[src/rtl/udp_tx_sched_pkg.sv]
// Shared types and helpers for the UDP transmit scheduler.
// Holds the FSM state type, nibble constants and the round-robin pick function.
package udp_tx_sched_pkg;

    typedef enum logic [1:0] {
        IDLE,
        STREAM,
        WAIT_START,
        WAIT_DONE
    } sched_state_t;

    localparam int NIBBLES_PER_BYTE = 2;
    localparam int MAX_REQ          = 8;

    // First set request at or after ptr, wrapping modulo n_req; one-hot result.
    function automatic logic [MAX_REQ-1:0] rr_pick(input logic [MAX_REQ-1:0] req,
                                                   input int ptr,
                                                   input int n_req);
        logic [MAX_REQ-1:0] pick;
        logic               found;
        int                 idx;
        logic [2:0]         sel;
        pick  = '0;
        found = 1'b0;
        for (int k = 0; k < MAX_REQ; k++) begin
            idx = ptr + k;
            if (idx >= n_req) idx = idx - n_req;
            sel = 3'(idx);
            if (k < n_req && !found && req[sel]) begin
                pick[sel] = 1'b1;
                found     = 1'b1;
            end
        end
        return pick;
    endfunction

endpackage

[src/rtl/udp_tx_scheduler_rr_arbiter.sv]
// Combinational round-robin pick: one-hot winner and its index from req and rr_ptr.
module rr_arbiter
    import udp_tx_sched_pkg::*;
#(
    parameter int N_REQ = 4,
    parameter int PTR_W = 2
) (
    input  logic [N_REQ-1:0] req,
    input  logic [PTR_W-1:0] rr_ptr,
    output logic [N_REQ-1:0] pick,
    output logic [PTR_W-1:0] pick_idx
);

    logic [MAX_REQ-1:0] req_ext;
    logic [MAX_REQ-1:0] pick_ext;

    // NOTE: every output gets a default before any conditional write so no latch is inferred.
    always_comb begin
        req_ext              = '0;
        req_ext[N_REQ-1:0]   = req;
        pick_ext             = rr_pick(req_ext, int'(rr_ptr), N_REQ);
        pick                 = pick_ext[N_REQ-1:0];
        pick_idx             = '0;
        for (int i = 0; i < MAX_REQ; i++) begin
            if (pick_ext[i]) pick_idx = PTR_W'(i);
        end
    end

endmodule

[src/rtl/udp_tx_scheduler.sv]
// Round-robin packet scheduler feeding the ethernet_udp_transmit nibble FIFO.
// Optional per-requester statistics are enabled with `define UDP_TX_SCHED_STATS_EN.
module udp_tx_scheduler
    import udp_tx_sched_pkg::*;
#(
    parameter int N_REQ         = 4,
    parameter int PAYLOAD_BYTES = 256,
    parameter int BUSY_TIMEOUT  = 1_000_000
) (
    input  logic                 clk,
    input  logic                 reset,
    input  logic [N_REQ-1:0]     req,
    input  logic [8*N_REQ-1:0]   src_data,
    input  logic [N_REQ-1:0]     src_valid,
    output logic [N_REQ-1:0]     src_ready,
    output logic [N_REQ-1:0]     grant,
    output logic [N_REQ-1:0]     done,
    input  logic                 eth_ready,
    input  logic                 mac_busy,
    input  logic                 wr_full,
    output logic                 wr_en,
    output logic [3:0]           wr_data,
    output logic                 timeout_err
`ifdef UDP_TX_SCHED_STATS_EN
    ,
    output logic [16*N_REQ-1:0]  pkt_count,
    output logic [15:0]          timeout_count
`endif
);

    localparam int PTR_W = (N_REQ > 1)         ? $clog2(N_REQ)         : 1;
    localparam int CNT_W = (PAYLOAD_BYTES > 1) ? $clog2(PAYLOAD_BYTES) : 1;
    localparam int TMO_W = (BUSY_TIMEOUT > 1)  ? $clog2(BUSY_TIMEOUT)  : 1;
    localparam logic [CNT_W-1:0] LAST_BYTE = CNT_W'(PAYLOAD_BYTES - 1);
    localparam logic [TMO_W-1:0] TMO_LAST  = TMO_W'(BUSY_TIMEOUT - 1);
    localparam logic             PHASE_HI  = 1'b0;
    localparam logic             PHASE_LO  = 1'(NIBBLES_PER_BYTE - 1);

    sched_state_t     state;
    logic [PTR_W-1:0] rr_ptr;
    logic [PTR_W-1:0] gidx;
    logic [CNT_W-1:0] byte_cnt;
    logic [TMO_W-1:0] tmo_cnt;
    logic             phase;
    logic [7:0]       byte_q;

    logic [N_REQ-1:0] pick;
    logic [PTR_W-1:0] pick_idx;
    logic [PTR_W-1:0] next_ptr;
    logic [7:0]       cur_byte;

    rr_arbiter #(
        .N_REQ (N_REQ),
        .PTR_W (PTR_W)
    ) u_arb (
        .req      (req),
        .rr_ptr   (rr_ptr),
        .pick     (pick),
        .pick_idx (pick_idx)
    );

    assign cur_byte = src_data[8*gidx +: 8];
    assign next_ptr = (gidx == PTR_W'(N_REQ - 1)) ? '0 : gidx + PTR_W'(1);

    // NOTE: sequential state uses non-blocking assignments so every register samples pre-edge values.
    always_ff @(posedge clk or posedge reset) begin
        if (reset) begin
            state       <= IDLE;
            rr_ptr      <= '0;
            gidx        <= '0;
            byte_cnt    <= '0;
            tmo_cnt     <= '0;
            phase       <= PHASE_HI;
            byte_q      <= '0;
            grant       <= '0;
            src_ready   <= '0;
            done        <= '0;
            wr_en       <= 1'b0;
            wr_data     <= '0;
            timeout_err <= 1'b0;
        end else begin
            src_ready   <= '0;
            done        <= '0;
            wr_en       <= 1'b0;
            timeout_err <= 1'b0;
            case (state)
                IDLE: begin
                    if (eth_ready && |req) begin
                        grant <= pick;
                        gidx  <= pick_idx;
                        phase <= PHASE_HI;
                        state <= STREAM;
                    end
                end
                STREAM: begin
                    if (phase == PHASE_HI) begin
                        if (src_valid[gidx] && !wr_full) begin
                            src_ready <= grant;
                            byte_q    <= cur_byte;
                            wr_en     <= 1'b1;
                            wr_data   <= cur_byte[7:4];
                            phase     <= PHASE_LO;
                        end
                    end else if (!wr_full) begin
                        wr_en   <= 1'b1;
                        wr_data <= byte_q[3:0];
                        phase   <= PHASE_HI;
                        if (byte_cnt == LAST_BYTE) begin
                            byte_cnt <= '0;
                            tmo_cnt  <= '0;
                            state    <= WAIT_START;
                        end else begin
                            byte_cnt <= byte_cnt + 1'b1;
                        end
                    end
                end
                WAIT_START: begin
                    // A MAC that never starts the frame must not wedge the shared port.
                    if (mac_busy) begin
                        state <= WAIT_DONE;
                    end else if (tmo_cnt == TMO_LAST) begin
                        timeout_err <= 1'b1;
                        done        <= grant;
                        rr_ptr      <= next_ptr;
                        grant       <= '0;
                        state       <= IDLE;
                    end else begin
                        tmo_cnt <= tmo_cnt + 1'b1;
                    end
                end
                WAIT_DONE: begin
                    if (!mac_busy) begin
                        done   <= grant;
                        rr_ptr <= next_ptr;
                        grant  <= '0;
                        state  <= IDLE;
                    end
                end
                default: state <= IDLE;
            endcase
        end
    end

`ifdef UDP_TX_SCHED_STATS_EN
    // Counts follow the registered done/timeout pulses; timed-out packets are not completions.
    always_ff @(posedge clk or posedge reset) begin
        if (reset) begin
            pkt_count     <= '0;
            timeout_count <= '0;
        end else if (timeout_err) begin
            timeout_count <= timeout_count + 16'd1;
        end else begin
            for (int i = 0; i < N_REQ; i++) begin
                if (done[i]) pkt_count[16*i +: 16] <= pkt_count[16*i +: 16] + 16'd1;
            end
        end
    end
`endif

endmodule

[config.mk]
export PLATFORM = ihp-sg13g2
export DESIGN_NAME = udp_tx_scheduler
export DESIGN_NICKNAME = d
export VERILOG_FILES = /design/src/rtl/udp_tx_sched_pkg.sv /design/src/rtl/udp_tx_scheduler_rr_arbiter.sv /design/src/rtl/udp_tx_scheduler.sv
export SDC_FILE = /design/constraint.sdc
export NUM_CORES = 1
export LEC_CHECK = 0
export ABC_AREA = 1
export BUFFER_PORTS_ARGS = -buffer_cell sg13g2_buf_2
export CAP_MARGIN = 20
export CORE_UTILIZATION = 56
export DETAILED_ROUTE_END_ITERATION = 8
export GPL_TIMING_DRIVEN = 0
export PLACE_DENSITY = 0.92
export SLEW_MARGIN = 0
export SYNTH_ARGS = -nofsm -noshare
export SYNTH_HDL_FRONTEND = slang
export SYNTH_SLANG_ARGS = --single-unit
[constraint.sdc]
create_clock -name clk -period 2 [get_ports clk]
set_clock_uncertainty 0.2 [all_clocks]
set_input_delay 0.2 -clock clk [delete_from_list [all_inputs] [get_ports clk]]
set_output_delay 0.2 -clock clk [all_outputs]
set_load 0.1 [all_outputs]
======== After elaboration in Yosys (flattened, before gate mapping) ========
Cells that the tools add are included.
storage, ports and cells
  word-level logic and storage cells ...... 169
  bits in registers ....................... 57
operators by class
  eq/ne operators ......................... 16
  reduce and logical (&&, ||, !) cells .... 29
  order comparisons ....................... 13
  muxes and demuxes ....................... 82
  add/sub/neg operators ................... 10
  shift operators ......................... 1
  bitwise operators ....................... 5
operators with widths
  kind                                                  count
  2-to-1 mux 20 bit                                     5
  >= comparator 32 x 4 -> 1 bit, second input constant  3
  2-to-1 mux 4 bit                                      13
  2-to-1 mux 8 bit                                      5
  one-hot mux 20 bit (2 select lines)                   1
  2-to-1 mux 2 bit                                      17
  indexed part select 32 x 6 -> 8 bit                   1
  OR 8 bit                                              3
  2-to-1 mux 1 bit                                      23
  adder 20 x 1 -> 20 bit, second input constant         1
  equality test 20 bit, second input constant           1
  != test 2 bit, second input constant                  9
  < comparator 3 x 4 -> 1 bit, second input constant    4
  binary-select mux 1 bit (select 3 bit)                4
  demux 1 bit (select 3 bit)                            4
  >= comparator 3 x 1 -> 1 bit, second input constant   4
  2-to-1 mux 3 bit                                      4
  one-hot mux 4 bit (3 select lines)                    1
  AND reduction 6 bit                                   2
  logical AND 1 bit                                     9
  AND reduction 3 bit                                   3
  subtractor 3 bit, second input constant               3
  adder 8 x 1 -> 8 bit, second input constant           1
  equality test 8 bit, second input constant            1
  23 further kinds                                      34

======== Longest topological paths before layout ========
Gate-level depths: netlist of run 1.
  depth in word-level cells ............... 21
  depth in mapped cells ................... 12

======== Cells and area by module ========
Synthesis of run 1 repeated with hierarchy kept, for this count alone.
unflattened totals
  cell total of the unflattened synthesis .. 431
  area, all modules ....................... 6,070.8 µm²
modules (own cells, without submodules)
  module            times used  area each (µm²)  cells each
  udp_tx_scheduler  1           5,428.5          358
  rr_arbiter        1           642.3            73

======== Worst setup path after synthesis of run 1 ========
No wires, ideal clock.
  kind .................................... register to register
  start ................................... register tmo_cnt[0]
  end ..................................... register tmo_cnt[19]
  slack ................................... 0.517 ns
  arrival ................................. 1.164 ns
  required time ........................... 1.680 ns
  cell stages (with the launch flop) ...... 11
  library setup time ...................... 0.120 ns
  cell sequence ........................... dfrbpq_1 > nand2_2 > nor3_2 > nand4_1 > nor3_2 > nand4_1 > nor3_2 > nand2_2 > nor2_2 > nor2_1 > nor2_1
on the way
  word-level cells in the longest chain between the ends .. 4
  elaborated cells on any way between the ends .. 7
  classes of those cells .................. add/sub (1); eq/ne (2); mux (3); reduce/logical (1)
RTL lines
  element                              line                     text
  start: declaration                   udp_tx_scheduler.sv:43   logic [TMO_W-1:0] tmo_cnt;
  start signal: assignment             udp_tx_scheduler.sv:128  tmo_cnt <= tmo_cnt + 1'b1;
  adder 20 x 1 -> 20 bit               udp_tx_scheduler.sv:128
  2-to-1 mux 20 bit                    udp_tx_scheduler.sv:121  end else if (tmo_cnt == TMO_LAST) begin
  2-to-1 mux 20 bit                    udp_tx_scheduler.sv:119  if (mac_busy) begin
  one-hot mux 20 bit (2 select lines)  udp_tx_scheduler.sv:86   case (state)
Several ways; a longest one is shown, not always the timed one. The select of a mux whose other input is x is not followed.
A chain may end at the register's enable or synchronous reset.

======== Final worst setup path of run 1 ========
  start ................................... register tmo_cnt[0]
  end ..................................... register tmo_cnt[10]
Same word-level chain as after synthesis.

==> qor.csv, run 1 <==
stage,metric,value,unit
outcome,status,"finished, violations left",
outcome,violated checks,fanout limit,
synth,mean area per synthesized cell,14.1,µm²
setup_path,CP max stage delay,220,ps
synth,xor and xnor area share after synthesis,0.0232,
timing,Hold Fails Final Rpt,0,
route,drt pass-1 iters,4,
pwr,power per standard cell area,687,mW/mm²
cells_and_area,"Core Util, Final",0.700,
floorplanning,tapcells inserted,0,
floorplanning,die area,0.0183,mm²
floorplanning,Die Width,135,µm
global_routing,initial antenna violation count,0,
cells_and_area,area delta synth->final,22.1,%
synth,Commonest cells post-synth,"inv_1, o21ai_1, dfrbpq_1, nand2_1, nor2_1",
global_routing,GR Overflow Total,0,
synth,top-count cell post-synth,inv_1,
route,drt first-iter violations,196,
placement,GP Congestion,0.523,
synth,largest family of logic cells by synthesized area,simple AND/OR/NAND/NOR gates,
flow_run,Max Cap Viol,0,
floorplanning,# IOs,63,
placement,Area after DPL,0.00632,mm²
worst_hold_path,Worst Hold Class,primary input to flip-flop,
clocking,post-CTS setup buffers,0,
floorplanning,core area,0.00981,mm²
cells_and_area,Ant. Diodes,0,
route,routed via count,3173,
cells_and_area,Final Cell Area,0.00687,mm²
pwr,leakage,233,nW
route,routed vias/inst,6.21,
timing,slew margin rel.,0.855,
placement,# placed instances,480,
route,WL final,11.5,mm
placement,DP HPWL,8.73,mm
setup_path,CP most frequent cell,buf_2,
timing,RSZ-0062 raised after global routing,no,
setup_path,CP Cell Sequence,nand2_2 > nor3_2 > nand2_2 > nor2_1 > nand3_1 > nand2_1 > nand2_1 > nand3_1 > inv_1 > buf_2 > buf_2 > buf_2 > o21ai_1,
clocking,clock tree buffer depth,2,
setup_path,Worst setup SP type,flip-flop,
timing,Tcrit/Tclk final,0.921,
cells_and_area,share of cells above drive strength 1,0.178,
clocking,clk sinks,57,
route,routed len/inst,22.5,µm
global_routing,GRT Util Overall,0.0911,
floorplanning,number of core rows,26,
synth,syn nets,445,
timing,Fin Setup TNS,0,ps
synth,Mapped Area,0.00562,mm²
clocking,CTS Buf Count,17,
synth,top post-synthesis cells by area,"dfrbpq_1, o21ai_1, nand2_1, inv_1, nor2_1",
clocking,clk slew on worst S/H paths,30,ps
placement,IO buf count,62,
timing,"Slew Viols, Final",0,
route,post-route ant nets,0,
clocking,H-tree depth,4,
timing,max-fanout violation count,1,
synth,mux contribution to synthesized area,0.0129,
setup_path,crit path DAT,1830,ps
clocking,CTS tree,done,
pwr,peak supply drop,11.5,mV
synth,Synth top area share,0.497,
global_routing,global-route wire length before repair,18.6,mm
floorplanning,Die Span Y,135,µm
synth,"Top FF cell, synth",dfrbpq_1,
setup_path,required time of the worst setup path,1990,ps
cells_and_area,final net count,551,
setup_path,slowest cell on the critical path,dfrbpq_1,
timing,min Tclk post-route,1840,ps
timing,worst-margin pin slew,363,ps
setup_path,crit path kind,flip-flop to flip-flop,
cells_and_area,final std cells w/o fill,511,
cells_and_area,fillers,438,
synth,post-synthesis compound-gate area fraction,0.142,
timing,fmax,543,MHz
setup_path,CP Max Fanout,8,
synth,Yosys cell types,23,
synth,Synth Instances,400,
synth,Simple-Gate Fraction of Synth Area,0.248,
synth,post-synthesis register bit count,57,
floorplanning,Initial Util,0.573,
clocking,Root Buffer Master,buf_4,
route,DRC violations left,0,
global_routing,largest net degree at the start of global routing,17,
synth,Ys Warns,1,
synth,"Seq/Total Area, Yosys",0.497,
synth,dominant cell type by area after synthesis,dfrbpq_1,
global_routing,number of global-route vias before repair,3053,
timing,Final setup viols,0,
clocking,insertion delay to the later sink of the worst-skew pair,330,ps
setup_path,crit end category,flip-flop,
path summary, 6_finish.rpt:
kind,depth (start not counted),slack (ps),from,end
min in group asynchronous,3,90,reset,tmo_cnt[12]
min reg2reg,1,80,byte_cnt[7],byte_cnt[7]
min,5,30,wr_full,byte_cnt[0]
max,13,160,tmo_cnt[0],tmo_cnt[10]
max reg2reg,13,160,tmo_cnt[0],tmo_cnt[10]
max in group asynchronous,5,980,reset,done[1]
flip-flops by register name (all words and copies together) (netlist names), 2 cells and up:
signal,cells
state,2
tmo_cnt,20
byte_cnt,8
grant,4
done,4
byte_q,4
wr_data,4
rr_ptr,2
gidx,2
src_ready,4
power breakdown:
group / switching (mW) / internal [mW]
registers: 0.142 / 2.01
clock network: 0.337 / 0.611
logic: 1.11 / 0.515
cell type report:
class                           instances  area, µm²  share of cell area
Sequential cell                        57       2790               0.407
Multi-Input combinational cell        265       2400               0.349
Timing Repair Buffer                   87        811               0.118
Clock buffer                           17        392              0.0571
Inverter                               72        392              0.0571
Buffer                                  6       45.4             0.00661
Clock inverter                          7       38.1             0.00555
per-stage QoR:
step / setup slack, ps / hold slack [ps] / power, mW
after floorplan: 393 / 56.0 / 3.29
after global placement: 17.4 / 68.4 / 3.58
after detailed placement: 90.7 / 74.0 / 3.68
after CTS: 40.4 / 19.5 / 4.70
after global routing: 10.9 / 28.4 / 4.97
final: 158 / 31.0 / 4.72
placed cells by master (no fill, tap or decap), drive strengths merged:
cell type    instances
buf                103
inv                 79
nand2               59
o21ai               58
dfrbpq              57
nor2                41
a21oi               25
nand3               21
nand4               13
nand2b              11
nor3                11
dlygate4sd3          7
xnor2                5
nor4                 5
xor2                 4
mux2                 4
a22oi                3
nor2b                2
and2                 2
a21o                 1
cell families after synthesis:
group,Yosys count
multiplexers,4
XOR/XNOR,9
flip-flops,57
buffers and inverters,78
AND/OR/NAND/NOR,165
AO/OA/AOI/OAI,87
worst max-delay path: cells and delay by family (launching register included):
family          cells  cell delay [ps]
buf+inv             4              440
simple gates        8              740
compound gates      1              110
flops               1              220
metal layers:
layer | GRT usage | wire length, µm | up-vias
Metal5 | 0 | 44 | -
Metal2 | 0.242 | 6100 | 1437
Metal1 | - | - | 1574
Metal4 | 0.00750 | 859 | 6
Metal3 | 0.129 | 4490 | 156
timing repair:
item,in CTS,in global routing
hold endpoints to repair,7,0
setup endpoints to repair,0,8
resized for setup,0,3
hold buffers,7,0
Note: power is estimated with default switching activity, not from simulation.
==> run 2: changes to the inputs <==
--- a/config.mk
+++ b/config.mk
@@ -5,14 +5,14 @@
 export SDC_FILE = /design/constraint.sdc
 export NUM_CORES = 1
 export LEC_CHECK = 0
-export ABC_AREA = 1
 export BUFFER_PORTS_ARGS = -buffer_cell sg13g2_buf_2
 export CAP_MARGIN = 20
 export CORE_UTILIZATION = 56
 export DETAILED_ROUTE_END_ITERATION = 8
 export GPL_TIMING_DRIVEN = 0
-export PLACE_DENSITY = 0.92
+export PLACE_DENSITY = 0.85
 export SLEW_MARGIN = 0
 export SYNTH_ARGS = -nofsm -noshare
 export SYNTH_HDL_FRONTEND = slang
 export SYNTH_SLANG_ARGS = --single-unit
+export TNS_END_PERCENT = 10
==> run 2 against run 1 <==
Clock power hardly changed. The run still ends with fanout limit unresolved. Die area is 0.94% lower. Core utilization is 2.8 points higher. Sequential power is 19% lower. Non-clock buffer count is 8 higher. Total power is 35% lower. Fmax is 2.4% lower. Count of clock-buffer cells in the layout stayed put. Cell count is 16% lower. Largest power group unchanged. Setup slack worse by 44 ps.
==> qor.csv, run 2 <==
stage,metric,value,unit,change
cells_and_area,final std cells w/o fill,429,,was 511
worst_hold_path,hold_sp,src_data[11],,was wr_full
setup_path,crit path DAT,1900,ps,was 1830 ps
global_routing,largest net degree at the start of global routing,17,,unchanged
floorplanning,tapcells inserted,0,,unchanged
setup_path,R2R Path End,tmo_cnt[8],,was tmo_cnt[10]
global_routing,GRT Util Overall,0.0867,,was 0.0911
clocking,CTS tree,done,,unchanged
worst_hold_path,hold endpoint,byte_q[3],,was byte_cnt[0]
setup_path,worst reg2reg path depth,8,,was 13
placement,DP HPWL,8.21,mm,was 8.73 mm
synth,Synth top area share,0.503,,was 0.497
clocking,post-CTS setup buffers,0,,unchanged
cells_and_area,"commonest non-fill, non-tap cell in the layout",buf_2,,was inv_1
floorplanning,number of core rows,25,,was 26
route,routed via count,2660,,was 3173
floorplanning,Initial Util,0.594,,was 0.573
floorplanning,Die Width,135,µm,about the same
route,DRC violations left,0,,unchanged
synth,mean area per synthesized cell,17.6,µm²,was 14.1 µm²
synth,post-synthesis register bit count,57,,unchanged
cells_and_area,final net count,469,,was 551
route,Metal3 WL post-DR,4.35,mm,was 4.49 mm
cells_and_area,most frequent cells in the layout,"buf_2, dfrbpq_1, nor2_1, a21oi_1, buf_1",,"was inv_1, buf_2, o21ai_1"
clocking,clock tree buffer depth,2,,unchanged
route,routed vias/inst,6.20,,was 6.21
route,WL final,10.8,mm,was 11.5 mm
synth,Ys Warns,1,,unchanged
timing,worst-margin pin slew,348,ps,was 363 ps
pwr,Int Power,2.44,mW,was 3.13 mW
global_routing,initial antenna violation count,0,,unchanged
setup_path,slowest cell on the critical path,nor3_2,,was dfrbpq_1
clocking,H-tree depth,4,,unchanged
route,post-route ant nets,0,,unchanged
clocking,clk sinks,57,,unchanged
timing,Tcrit/Tclk final,0.943,,was 0.921
synth,"Top FF cell, synth",dfrbpq_1,,unchanged
synth,dominant cell type by area after synthesis,dfrbpq_1,,unchanged
setup_path,required time of the worst setup path,2010,ps,was 1990 ps
timing,slew margin rel.,0.861,,was 0.855
cells_and_area,area of the multi-input gates,0.00257,mm²,was 0.00240 mm²
pwr,leakage,208,nW,was 233 nW
cells_and_area,Largest regs,"tmo_cnt x20, byte_cnt x8",,unchanged
timing,RSZ-0062 raised after global routing,no,,unchanged
synth,"Seq/Total Area, Yosys",0.503,,was 0.497
setup_path,CP max stage delay,280,ps,was 220 ps
pwr,Logic pwr share,0.118,,was 0.344
pwr,power per standard cell area,450,mW/mm²,was 687 mW/mm²
setup_path,CP Max Fanout,8,,unchanged
floorplanning,core area,0.00934,mm²,was 0.00981 mm²
cells_and_area,fillers,414,,was 438
timing,Hold Fails Final Rpt,0,,unchanged
placement,GP Congestion,0.513,,was 0.523
cells_and_area,storage element area,0.00279,mm²,unchanged
cells_and_area,share of cells above drive strength 1,0.210,,was 0.178
floorplanning,Die Span Y,135,µm,about the same
timing,fmax,530,MHz,was 543 MHz
clocking,clk slew on worst S/H paths,30,ps,about the same
synth,top-count cell post-synth,dfrbpq_1,,was inv_1
setup_path,reg2reg setup slack,110,ps,was 160 ps
pwr,peak supply drop,4.87,mV,was 11.5 mV
setup_path,FF-to-FF Start,tmo_cnt[0],,unchanged
worst_hold_path,hold depth,3,,was 5
timing,Fin Setup TNS,0,ps,unchanged
outcome,violated checks,fanout limit,,unchanged
route,Metal2 wire length,5.98,mm,was 6.10 mm
timing,final hold slack,8.33,ps,was 31.0 ps
synth,top post-synthesis cells by area,"dfrbpq_1, mux4_1, a21oi_1, o21ai_1, nor2_1",,"was dfrbpq_1, o21ai_1, nand2_1, inv_1, nor2_1"
cells_and_area,max FFs per register,20,,unchanged
timing,"Slew Viols, Final",0,,unchanged
placement,IO buf count,62,,unchanged
synth,Yosys cell types,32,,was 23
clocking,Root Buffer Master,buf_4,,unchanged
synth,Synth Instances,316,,was 400
clocking,CTS Buf Count,17,,unchanged
placement,# placed instances,398,,was 480
synth,syn nets,361,,was 445
global_routing,number of global-route vias before repair,2682,,was 3053
route,drt first-iter violations,169,,was 196
global_routing,GR Overflow Total,0,,unchanged
pwr,Switching Share,0.201,,was 0.336
synth,Commonest cells post-synth,"dfrbpq_1, a21oi_1, nor2_1, o21ai_1, nand2_1",,"was inv_1, o21ai_1, dfrbpq_1, nand2_1, nor2_1"
flow_run,Max Cap Viol,0,,unchanged
timing,min Tclk post-route,1890,ps,was 1840 ps
clocking,insertion delay to the later sink of the worst-skew pair,330,ps,about the same
setup_path,Worst setup SP type,flip-flop,,unchanged
route,routed len/inst,25.2,µm,was 22.5 µm
outcome,status,"finished, violations left",,unchanged
cells_and_area,area delta synth->final,22.5,%,was 22.1%
timing,max-fanout violation count,1,,unchanged
synth,Mapped Area,0.00555,mm²,was 0.00562 mm²
setup_path,crit end category,flip-flop,,unchanged
route,Metal4 routed WL,457,µm,was 859 µm
pwr,Psw,615,µW,was 1.59 mW
floorplanning,# IOs,63,,unchanged
global_routing,global-route wire length before repair,17.4,mm,was 18.6 mm
cells_and_area,Ant. Diodes,0,,unchanged
setup_path,CP Cell Sequence,and4_2 > nand3_1 > nor3_2 > or2_1 > buf_8 > buf_1 > nor3_1 > a21o_1,,was nand2_2 > nor3_2 > nand2_2 > nor2_1 > nand3_1 > nand2_1 > nand2_1 > nand3_1 > inv_1 > buf_2 > buf_2 > buf_2 > o21ai_1
pwr,sequential power share,0.573,,was 0.456
setup_path,crit path kind,flip-flop to flip-flop,,unchanged
floorplanning,die area,0.0181,mm²,was 0.0183 mm²
worst_hold_path,Worst Hold Class,primary input to flip-flop,,unchanged
route,drt pass-1 iters,4,,unchanged
clocking,post-CTS sizing,0,,unchanged
pwr,clock share of power,0.309,,was 0.201
cells_and_area,Biggest register,tmo_cnt,,unchanged
timing,Final setup viols,0,,unchanged
[run 2: metal layers]
layer,vias to the layer above,share of wire,global-route usage
Metal1,1390,-,-
Metal2,1187,0.55,0.232
Metal3,83,0.40,0.124
Metal4,0,0.042,0.00363
Metal5,-,0,0
[run 2: power by group through the flow]
stage / logic [mW] / clock network [mW] / registers (mW)
CTS: 0.363 / 0.958 / 1.75
global placement: 0.335 / 0 / 1.76
finish: 0.361 / 0.946 / 1.75
detailed placement: 0.353 / 0 / 1.77
global route: 0.389 / 1.02 / 1.76
floorplan: 0.152 / 0 / 1.86
[run 2: stage by stage]
step / instance area, µm² / power [mW] / util / setup slack [ps]
CTS: 6800 / 3.07 / 0.728 / 139
floorplan: 5550 / 2.01 / - / 393
global route: 6800 / 3.17 / 0.728 / 34.1
finish: 6800 / 3.06 / 0.728 / 114
global placement: 6110 / 2.10 / 0.654 / -10.1
detailed placement: 6260 / 2.12 / 0.670 / 174
[run 2: cells by family (layout without fill, tap and decap cells)]
logic type / Yosys count / after routing / synth area share
buf+inv: 22 / 135 / 0.0350
simple gates: 144 / 144 / 0.233
xor+xnor: 10 / 10 / 0.0261
compound gates: 67 / 67 / 0.119
mux: 16 / 16 / 0.0846
flops: 57 / 57 / 0.503
[run 2: area by class of cell]
cell class	count	area share
timing repair buffer	89	0.121
multi-input combinational	237	0.377
sequential	57	0.410
buffer	12	0.0205
clock inverter	7	0.00560
inverter	10	0.00800
clock buffer	17	0.0576
[run 2: worst max-delay path: cells and delay by family, from the launching register on]
family	cells	cell delay, ps
DFF	1	250
and+or+nand+nor	5	930
buffers and inverters	2	280
AOI/OAI and AO/OA	1	110
[run 2: how the worst max path moves through the flow]
stage	startpoint	slack, ps	endpoint	depth (start not counted)
final	tmo_cnt[0]	110	tmo_cnt[8]	8
after global routing	tmo_cnt[0]	30	tmo_cnt[15]	8
after CTS	tmo_cnt[0]	140	tmo_cnt[8]	8
after detailed placement	tmo_cnt[0]	170	tmo_cnt[8]	8
after global placement	reset	-10	byte_cnt[4]	2
after floorplan	reset	390	byte_cnt[0]	1
[run 2: repair_timing]
action                                  4_1_cts  5_1_grt
endpoints found under the setup margin        0        0
endpoints found under the hold margin         9        0
hold buffers                                  7        0
